### src/rtl/arbitro_mux_rr4.sv
// Round-robin arbiter for a shared 4:1 mux: registered one-hot grant/select and registered data with valid.
// Optional forced rotation after MAX_HOLD grant cycles when built with ARB_MUX_TIMEOUT_EN.
module arbitro_mux_rr4 #(
  parameter int ancho    = 4,
  parameter int MAX_HOLD = 8
) (
  input  logic             clk,
  input  logic             rst,
  input  logic [3:0]       req,
  input  logic [ancho-1:0] D0,
  input  logic [ancho-1:0] D1,
  input  logic [ancho-1:0] D2,
  input  logic [ancho-1:0] D3,
  output logic [3:0]       gnt,
  output logic [1:0]       sel,
  output logic [ancho-1:0] Y,
  output logic             vld
);

  localparam int HW = (MAX_HOLD < 1) ? 1 : $clog2(MAX_HOLD + 1);

  typedef enum logic {IDLE, GRANT} state_t;

  state_t           state_q, state_d;
  logic [3:0]       gnt_q, gnt_d;
  logic [1:0]       sel_q, sel_d;
  logic [1:0]       ptr_q, ptr_d;
  logic [HW-1:0]    hold_q, hold_d;
  logic [ancho-1:0] y_q, y_d;
  logic             vld_q, vld_d;
  logic [ancho-1:0] mux_dat;

  logic [3:0] others;
  logic       release_c;
  logic       force_rot;
  logic [2:0] pick_r;

  // Returns {found, index} of the first set bit at or after p+1, wrapping 3 -> 0.
  function automatic logic [2:0] pick(input logic [3:0] r, input logic [1:0] p);
    logic [1:0] idx;
    pick = 3'b000;
    for (int k = 1; k <= 4; k++) begin
      idx = p + 2'(k);
      if (!pick[2] && r[idx]) pick = {1'b1, idx};
    end
  endfunction

  always_comb begin
    others    = req & ~(4'b0001 << sel_q);
    release_c = ~req[sel_q];
`ifdef ARB_MUX_TIMEOUT_EN
    force_rot = (hold_q == HW'(MAX_HOLD)) && (|others);
`else
    force_rot = 1'b0;
`endif
  end

  always_comb begin
    state_d = state_q;
    gnt_d   = gnt_q;
    sel_d   = sel_q;
    ptr_d   = ptr_q;
    hold_d  = hold_q;
    pick_r  = 3'b000;
    case (state_q)
      IDLE: begin
        pick_r = pick(req, ptr_q);
        gnt_d  = 4'b0000;
        if (pick_r[2]) begin
          state_d = GRANT;
          gnt_d   = 4'b0001 << pick_r[1:0];
          sel_d   = pick_r[1:0];
          ptr_d   = pick_r[1:0];
          hold_d  = HW'(1);
        end
      end
      GRANT: begin
        if (release_c || force_rot) begin
          // Holder is excluded so a forced rotation cannot re-grant it.
          pick_r = pick(others, ptr_q);
          if (pick_r[2]) begin
            gnt_d  = 4'b0001 << pick_r[1:0];
            sel_d  = pick_r[1:0];
            ptr_d  = pick_r[1:0];
            hold_d = HW'(1);
          end else begin
            state_d = IDLE;
            gnt_d   = 4'b0000;
          end
        end else if (hold_q != HW'(MAX_HOLD)) begin
          hold_d = hold_q + HW'(1);
        end
      end
      default: begin
        state_d = IDLE;
        gnt_d   = 4'b0000;
      end
    endcase
  end

  always_comb begin
    case (sel_q)
      2'd0:    mux_dat = D0;
      2'd1:    mux_dat = D1;
      2'd2:    mux_dat = D2;
      default: mux_dat = D3;
    endcase
    vld_d = (state_q == GRANT);
    y_d   = (state_q == GRANT) ? mux_dat : y_q;
  end

  always_ff @(posedge clk) begin
    if (rst) begin
      state_q <= IDLE;
      gnt_q   <= 4'b0000;
      sel_q   <= 2'b00;
      ptr_q   <= 2'd3;
      hold_q  <= '0;
      y_q     <= '0;
      vld_q   <= 1'b0;
    end else begin
      state_q <= state_d;
      gnt_q   <= gnt_d;
      sel_q   <= sel_d;
      ptr_q   <= ptr_d;
      hold_q  <= hold_d;
      y_q     <= y_d;
      vld_q   <= vld_d;
    end
  end

  assign gnt = gnt_q;
  assign sel = sel_q;
  assign Y   = y_q;
  assign vld = vld_q;

endmodule

### config.mk
export PLATFORM = ihp-sg13g2
export DESIGN_NAME = arbitro_mux_rr4
export DESIGN_NICKNAME = d
export VERILOG_FILES = /design/src/rtl/arbitro_mux_rr4.sv
export SDC_FILE = /design/constraint.sdc
export NUM_CORES = 1
export LEC_CHECK = 0
export ABC_CLOCK_PERIOD_IN_PS = 2800
export BUFFER_PORTS_ARGS = -buffer_cell sg13g2_buf_4
export CORE_MARGIN = 22
export CORE_UTILIZATION = 40
export CTS_BUF_LIST = sg13g2_buf_8
export DETAILED_ROUTE_END_ITERATION = 8
export GPL_TIMING_DRIVEN = 0
export MAX_ROUTING_LAYER = Metal4
export SETUP_SLACK_MARGIN = 0.1
export SYNTH_ARGS = -nofsm -noshare
export SYNTH_HDL_FRONTEND = slang
export SYNTH_SLANG_ARGS = --single-unit
### constraint.sdc
create_clock -name clk -period 2.8 [get_ports clk]
set_clock_uncertainty 0.15 [all_clocks]
set_input_delay 0.14 -clock clk [delete_from_list [all_inputs] [get_ports clk]]
set_output_delay 0.14 -clock clk [all_outputs]
set_load 0.005 [all_outputs]
# ---- Word level (Yosys, flattened, before mapping)
# Index checks and enable logic that the tools add are counted.
dict set report classes {
  n_addsub 3
  magnitude_cmp 5
  n_eq_ne 5
  shifts 3
  n_mux 51
  n_bitwise 3
  n_reduce_logical 14
}
# op n
set op_table {}
lappend op_table {{$mux W3} 20}
lappend op_table {{$bmux W1 S2} 9}
lappend op_table {{$lt A2 B3 Y1 const B} 5}
lappend op_table {{$mux W1} 12}
lappend op_table {{$mux W4} 3}
lappend op_table {{$pmux W4 S3} 1}
lappend op_table {{$shl A1 B2 Y4 const A} 3}
lappend op_table {{$pmux W4 S2} 1}
lappend op_table {{$logic_and A1 B1 Y1} 6}
lappend op_table {{$logic_not A1 Y1} 6}
lappend op_table {{$mux W2} 3}
lappend op_table {{$add A2 B2 Y2 const B} 2}
lappend op_table {{$and A4 B4 Y4} 1}
lappend op_table {{$ne A2 B2 Y1 const B} 2}
lappend op_table {{$not A4 Y4} 1}
lappend op_table {{$pmux W2 S2} 1}
lappend op_table {{$reduce_and A3 Y1} 1}
lappend op_table {{$add A2 B1 Y2 const B} 1}
lappend op_table {{$eq A2 B1 Y1 const B} 1}
lappend op_table {{$eq A2 B2 Y1 const B} 1}
lappend op_table {{$logic_not A2 Y1} 1}
lappend op_table {{$ne A2 B1 Y1 const B} 1}
lappend op_table {{$pmux W1 S2} 1}
lappend op_table {{$not A1 Y1} 1}
dict set report word_totals {
  regBits 14
  inputBits 22
  output_inout_bits 11
  word_cells 90
}

# ---- Depth between registers and ports, before layout
# Gate-level depths: netlist (run 1).
dict set report logic_depth {
  word_depth 27
  depth_mapped 7
  depth_no_buf 6
}

# ---- Least setup slack after synthesis (run 1)
# Ideal clock, no wire load.
dict set report synth_path {
  path_kind {reg-to-reg}
  from {reg sel_q[0] (netlist: sel[0])}
  to {reg gnt_q[3] (netlist: gnt[3])}
  setup_time_ps 138
  arrival_ps 1124
  t_required_ps 2512
  setup_slack_ps 1388
  path_stages_with_launch 8
  path_buffers 1
  synth_period_minus_slack_ps 1412
  cell_sequence {dfrbpq_1 buf_16 mux2_1 o21ai_1 nor2b_2 nor4_2 nand3_1 a221oi_1}
}
dict set report synth_via {
  elab_chain_cells 27
  word_cells_on_any_way 36
  cone_classes {1 x eq/ne; 2 x shift; 25 x mux; 2 x bitwise; 6 x reduce/logical}
}
# element line
set synth_lines {}
lappend synth_lines {{from (decl)} 26} ;# logic [1:0] sel_q, sel_d;
lappend synth_lines {{from (signal assigned)} 124} ;# sel_q <= sel_d;
lappend synth_lines {{$shl A1 B2 Y4} 49} ;# others = req & ~(4'b0001 << sel_q);
lappend synth_lines {{$not A4 Y4} 49}
lappend synth_lines {{$and A4 B4 Y4} 49}
lappend synth_lines {{$bmux W1 S2} 44} ;# if (!pick[2] && r[idx]) pick = {1'b1, idx};
lappend synth_lines {{$mux W1 (implied by the code)} 44}
lappend synth_lines {{$mux W3} 44}
lappend synth_lines {{$mux W3} 78} ;# if (release_c || force_rot) begin
lappend synth_lines {{$mux W3} 65} ;# case (state_q)
lappend synth_lines {{(+11 left out)} --}
lappend synth_lines {{$logic_and A1 B1 Y1} 44}
lappend synth_lines {{$mux W3} 44}
lappend synth_lines {{$mux W3} 78}
lappend synth_lines {{$mux W3} 65}
lappend synth_lines {{$shl A1 B2 Y4} 82} ;# gnt_d = 4'b0001 << pick_r[1:0];
lappend synth_lines {{$mux W4} 81} ;# if (pick_r[2]) begin
lappend synth_lines {{$mux W4} 78}
lappend synth_lines {{$pmux W4 S2} 65}
lappend synth_lines {{to (signal assigned)} 123} ;# gnt_q <= gnt_d;
lappend synth_lines {{to (decl)} 25} ;# logic [3:0] gnt_q, gnt_d;
# Parallel ways exist; a longest one is shown, timed or not. The select of a mux whose other input is x is not followed.
# A chain may end at the register's enable or synchronous reset.

# ---- Final worst setup path (run 1)
dict set report layout_path {
  from {reg sel_q[0] (netlist: sel[0])}
  to {reg sel_q[0] (netlist: sel[0])}
}
dict set report layout_via {
  elab_chain_cells 26
  word_cells_on_any_way 37
  cone_classes {2 x eq/ne; 1 x shift; 25 x mux; 2 x bitwise; 7 x reduce/logical}
}
# element line
set layout_lines {}
lappend layout_lines {{$shl A1 B2 Y4} 49}
lappend layout_lines {{$not A4 Y4} 49}
lappend layout_lines {{$and A4 B4 Y4} 49}
lappend layout_lines {{$bmux W1 S2} 44}
lappend layout_lines {{$mux W1 (implied by the code)} 44}
lappend layout_lines {{$mux W3} 44}
lappend layout_lines {{$mux W3} 78}
lappend layout_lines {{$mux W3} 65}
lappend layout_lines {{(+10 left out)} --}
lappend layout_lines {{$logic_not A1 Y1} 44}
lappend layout_lines {{$logic_and A1 B1 Y1} 44}
lappend layout_lines {{$mux W3} 44}
lappend layout_lines {{$mux W3} 78}
lappend layout_lines {{$mux W3} 65}
lappend layout_lines {{$mux W2} 81}
lappend layout_lines {{$mux W2} 78}
lappend layout_lines {{$pmux W2 S2} 65}
# Parallel ways exist; a longest one is shown, timed or not. The select of a mux whose other input is x is not followed.

==> results of run 1 <==
[placed cells by master (no fill, tap or decap), types with 8 or more instances in the layout]
cell,count
a21oi_1,14
a221oi_1,8
buf_1,9
buf_4,31
dfrbpq_1,14
nand2b_1,9
nor2_1,11
o21ai_1,13
tiehi,14
[cell usage after synthesis (2+ instances only)]
cell type  number  area [um2]
a21oi_1        14         127
buf_1           2        14.5
nand2b_1        9        81.6
a221oi_1        8         116
o21ai_1        13         118
mux4_1          5         191
buf_2           3        27.2
nand2_1         7        50.8
and2_1          3        27.2
or2_1           3        27.2
dfrbpq_1       14         686
nor2b_1         7        63.5
mux2_1          4        72.6
nor2_1         11        79.8
nor3_1          7        63.5
nand3_1         7        63.5
or3_1           2        25.4
inv_1           7        38.1
[critical path, stage by stage (launching register included)]
cell,delay (ps)
dfrbpq_1,250
buf_16,110
buf_1,200
xnor2_1,260
a221oi_1,190
a221oi_1,280
a21oi_1,170
o21ai_1,160
[flip-flops by register name, summed over array words and instances, names as in the netlist]
name	cells
Y	4
gnt	4
ptr_q	2
sel	2
state_q	1
vld	1
[worst max path at each step]
stage | startpoint | endpoint | slack (ps)
after floorplan | sel[0] | gnt[3] | 1390
after detailed placement | sel[0] | sel[0] | 900
after global routing | sel[0] | sel[0] | 770
after CTS | sel[0] | sel[0] | 880
final | sel[0] | sel[0] | 890
after global placement | sel[0] | gnt[3] | 1200
[power breakdown]
part           switching, mW  internal (mW)
registers             0.0140          0.299
clock network         0.0468         0.0791
logic                  0.100          0.117
[cell type report]
class | instances | area share (%)
buffer | 7 | 4.07
clock buffer | 3 | 2.60
inverter | 7 | 1.40
multi-input combinational | 108 | 44.6
sequential | 14 | 25.2
tie | 14 | 3.73
timing repair buffer | 38 | 18.4
[stage by stage]
stage          hold slack (ps)  util [%]  power (mW)  area [um2]  instances
2_1_floorplan             97.7         -       0.456        2150        150
3_3_place_gp               155      53.4       0.524        2600        181
3_5_place_dp               157      54.5       0.533        2650        188
4_1_cts                   39.7      55.9       0.662        2720        191
5_1_grt                   61.6      55.9       0.692        2720        191
6_report                  44.7      55.9       0.657        2720        191
[logic make-up after synthesis]
| family | after synthesis | synth area share, % |
|---|---|---|
| AOI/OAI and AO/OA | 35 | 17.6 |
| xor gates and xnor gates | 1 | 0.706 |
| buffers and inverters | 14 | 7.24 |
| DFF | 14 | 33.4 |
| muxes | 9 | 12.8 |
| other | 1 | 0.353 |
| and+or+nand+nor | 63 | 28.0 |
[per-layer routing]
layer	share of wire [%]	routed length (um)	GRT usage, %	up-vias
Metal2	47	2260	12.8	539
Metal1	-	-	-	604
Metal4	6.4	304	0.350	0
Metal3	46	2210	7.71	50
Metal5	0	0	-	-
==> results.json, run 1 <==
{
  "finalHoldViolations": 0,
  "core_mm2": 0.00487,
  "hold_buffers": 0,
  "grt_pass1_wl_mm": 7.86,
  "worst_pin_slew_ps": 351,
  "die_area_mm2": 0.0134,
  "relSlewSlack_pct": 86.0,
  "finalCritPeriodShare_pct": 68.2,
  "chipWidth_um": 116,
  "cts_tree": "done",
  "start_util_pct": 42.2,
  "nFillCells": 278,
  "ys_seq_area_share_pct": 33.4,
  "numCtsBuffers": 3,
  "rsz0062_at_grt": "false",
  "cp_data_required_time_ps": 2630,
  "leakage_nw": 150,
  "r2r_start": "sel[0]",
  "r2r_slack_ps": 890,
  "grt_pass1_vias": 1202,
  "drive_above_1_share_pct": 22.5,
  "synth-seq-cells": 14,
  "drt_iter0_markers": 119,
  "synth_cell_types": 29,
  "ys_warn_count": 1,
  "grt-ovfl-total": 0,
  "fanout_violations": 0,
  "drc_errors": 0,
  "seq_area_um2": 686,
  "wl_per_cell_um": 25.0,
  "cts_root_buffer": "buf_8",
  "nWellTaps": 0,
  "fin_crit_ps": 1910,
  "hold_start": "rst",
  "antennaDiodeCount": 0,
  "grt_max_degree": 9,
  "finalSetupViolations": 0,
  "clk_path_buf_depth": 2,
  "clk_latency_ps": 130,
  "finalMaxSlewViolations": 0,
  "cp.arrival_ps": 1750,
  "pre_cts_ws_ps": 898,
  "postCtsSetupBuffers": 0,
  "cp-start-kind": "register",
  "die_height_um": 116,
  "setup_tns_ps": 0,
  "area_growth_pct": 32.4,
  "max_freq_mhz": 523,
  "r2r_cells": 7,
  "route.vias.total": 1193,
  "htreeDepth": 1,
  "p_per_area_mw_per_mm2": 241,
  "worst_slack_ps": 889,
  "hold_class": "primary input to register",
  "cts_resized": 0,
  "cts.sinks": 14,
  "port_buffers": 31,
  "clk_pin_slew_ps": 30,
  "dpl.hpwl_mm": 4.09,
  "wl_mm": 4.77,
  "syn_inst": 137,
  "nets": 215,
  "rr_endpoint": "sel[0]",
  "crit_path_end_kind": "register",
  "netlist_area_mm2": 0.00206,
  "path_max_fanout": 8,
  "ios": 33,
  "min_path_cells": 3,
  "holdPathEnd": "ptr_q[0]",
  "maxCapViolCount": 0,
  "first_pass_iters": 5,
  "viasPerCell": 6.25,
  "ys.flop_type": "dfrbpq_1",
  "ir_drop_v": 0.00103,
  "status": "complete, no violations",
  "ant_nets": 0,
  "multi_input_area_mm2": 0.00121,
  "track_usage_pct": 7.03,
  "antenna_found_initial": 0,
  "place.gp.congestion": 0.710,
  "post_synth.cell_area_avg_um2": 15.0,
  "rows": 18,
  "crit_type": "register to register"
}
Note: power is estimated with default switching activity, not from simulation.
==> run 2, diff against run 1 <==
- ABC_CLOCK_PERIOD_IN_PS: 2800 -> 1600
- clock period: 2.8 -> 1.6 ns (I/O delays scaled with it)
==> results.json, run 2 (synthesis gave the netlist of run 1 again) <==
{
  "seqPwrFrac_pct": 44.2,
  "clk_latency_ps": 130,
  "seq_area_um2": 689,
  "drive_above_1_share_pct": 26.4,
  "status": "complete, but fails checks",
  "final_cell_mix": "buf_4 (32), buf_1 (26), tiehi (14), o21ai_1 (13)",
  "crit_chain": "buf_16 -> buf_16 -> buf_1 -> mux2_1 -> o21ai_1 -> buf_2 -> nor2b_2 -> nor4_2 -> nand3_1 -> a221oi_1",
  "start_util_pct": 42.2,
  "switching_share_pct": 25.4,
  "leakage_nw": 138,
  "numCtsBuffers": 3,
  "grt_max_degree": 9,
  "fanout_violations": 0,
  "hold_class": "primary input to register",
  "crit_path_end_kind": "register",
  "maxCapViolCount": 0,
  "grt_pass1_wl_mm": 8.45,
  "final_util_pct": 61.7,
  "wl_per_cell_um": 24.4,
  "finalHoldViolations": 0,
  "port_buffers": 31,
  "route.vias.total": 1308,
  "final_common_cell": "buf_4",
  "crit_type": "register to register",
  "cts_tree": "done",
  "viasPerCell": 6.06,
  "rsz0062_at_grt": "true",
  "grt-ovfl-total": 0,
  "antennaDiodeCount": 0,
  "ios": 33,
  "worst_pin_slew_ps": 232,
  "cts_root_buffer": "buf_8",
  "grt_pass1_vias": 1307,
  "place.gp.congestion": 0.710,
  "path_max_fanout": 5,
  "wl_mm": 5.27,
  "path_buf_inv": 4,
  "relSlewSlack_pct": 90.7,
  "crit_family": "simple AND/OR/NAND/NOR gates",
  "multi_input_area_mm2": 0.00125,
  "finalCritPeriodShare_pct": 102,
  "cp_data_required_time_ps": 1440,
  "cts.sinks": 14,
  "drt_iter0_markers": 178,
  "hold_slack_ps": 158,
  "pre_cts_ws_ps": -302,
  "internal_power_mw": 0.925,
  "crit_top_cell": "buf_16",
  "nWellTaps": 0,
  "nets": 240,
  "finalSetupViolations": 5,
  "finalMaxSlewViolations": 0,
  "clk_pin_slew_ps": 30,
  "chipWidth_um": 116,
  "power_frac_clock_pct": 18.0,
  "track_usage_pct": 7.59,
  "ant_nets": 0,
  "htreeDepth": 1,
  "core_mm2": 0.00487,
  "p_per_area_mw_per_mm2": 413,
  "drc_errors": 0,
  "cp.arrival_ps": 1470,
  "clk_path_buf_depth": 2,
  "setup_tns_ps": -111,
  "first_pass_iters": 4,
  "max_freq_mhz": 612,
  "area_growth_pct": 46.1,
  "ir_drop_v": 0.00187,
  "dpl.hpwl_mm": 4.09,
  "worst_slack_ps": -34.8,
  "rows": 18,
  "fin_crit_ps": 1630,
  "switchingPower_mw": 0.316,
  "failed_checks": "setup timing",
  "die_area_mm2": 0.0134,
  "critPathMaxStageDelay_ps": 210,
  "cp-start-kind": "register",
  "slowest_stage": "dfrbpq_2",
  "nFillCells": 262,
  "antenna_found_initial": 0,
  "die_height_um": 116,
  "comb_power_share_pct": 37.8
}
-- run 2: cell count changes in the layout (fill, tap and decap cells not counted), sizes merged --
| cell | before | now |
|---|---|---|
| dlygate4sd3 | 0 | 1 |
| buf | 48 | 72 |
-- run 2: worst reg2reg max path: cells and delay by family, from the launching register on --
kind / cells / stage delay, ps
and+or+nand+nor: 3 / 380
buffers and inverters: 4 / 350
AOI/OAI and AO/OA: 2 / 250
DFF: 1 / 210
muxes: 1 / 160
-- run 2: area by class of cell --
cell class / count / share of cell area (%)
inverter: 7 / 1.27
sequential: 14 / 23.0
clock buffer: 3 / 2.36
tie: 14 / 3.38
timing repair buffer: 63 / 24.8
buffer: 7 / 3.69
multi-input combinational: 108 / 41.5
-- run 2: power by group through the flow --
stage                     combinational, mW  clock [mW]  sequential, mW
after floorplan                       0.251           0           0.547
after global placement                0.366           0           0.551
after detailed placement              0.380           0           0.552
after CTS                             0.442       0.229           0.548
after global routing                  0.509       0.242           0.552
final                                 0.469       0.223           0.548
-- run 2: final timing paths --
path	from	cells past startpoint	to	slack, ps
hold reg to reg	gnt[3]	2	gnt[3]	160
setup reg to reg	sel[0]	10	gnt[3]	-30
setup / recovery	sel[0]	10	gnt[3]	-30
hold / removal	req[0]	4	state_q	160
-- run 2: through the flow --
stage | instance area [um2] | power [mW] | std cells
CTS | 2920 | 1.22 | 208
detailed placement | 2650 | 0.932 | 188
global route | 3000 | 1.30 | 216
finish | 3000 | 1.24 | 216
global placement | 2600 | 0.916 | 181
floorplan | 2150 | 0.798 | 150
-- run 2: what timing repair did --
item                                    CTS  global route
setup buffers                            16             8
endpoints found under the hold margin     1             0
endpoints found under the setup margin    8             8
pin swaps                                15             8
hold buffers                              1             0
gates resized for setup                  10             4
-- run 2: routing by layer --
| metal | wire (um) | GRT usage, % |
|---|---|---|
| Metal5 | 0 | - |
| Metal2 | 2630 | 13.9 |
| Metal3 | 2320 | 8.23 |
| Metal4 | 316 | 0.385 |
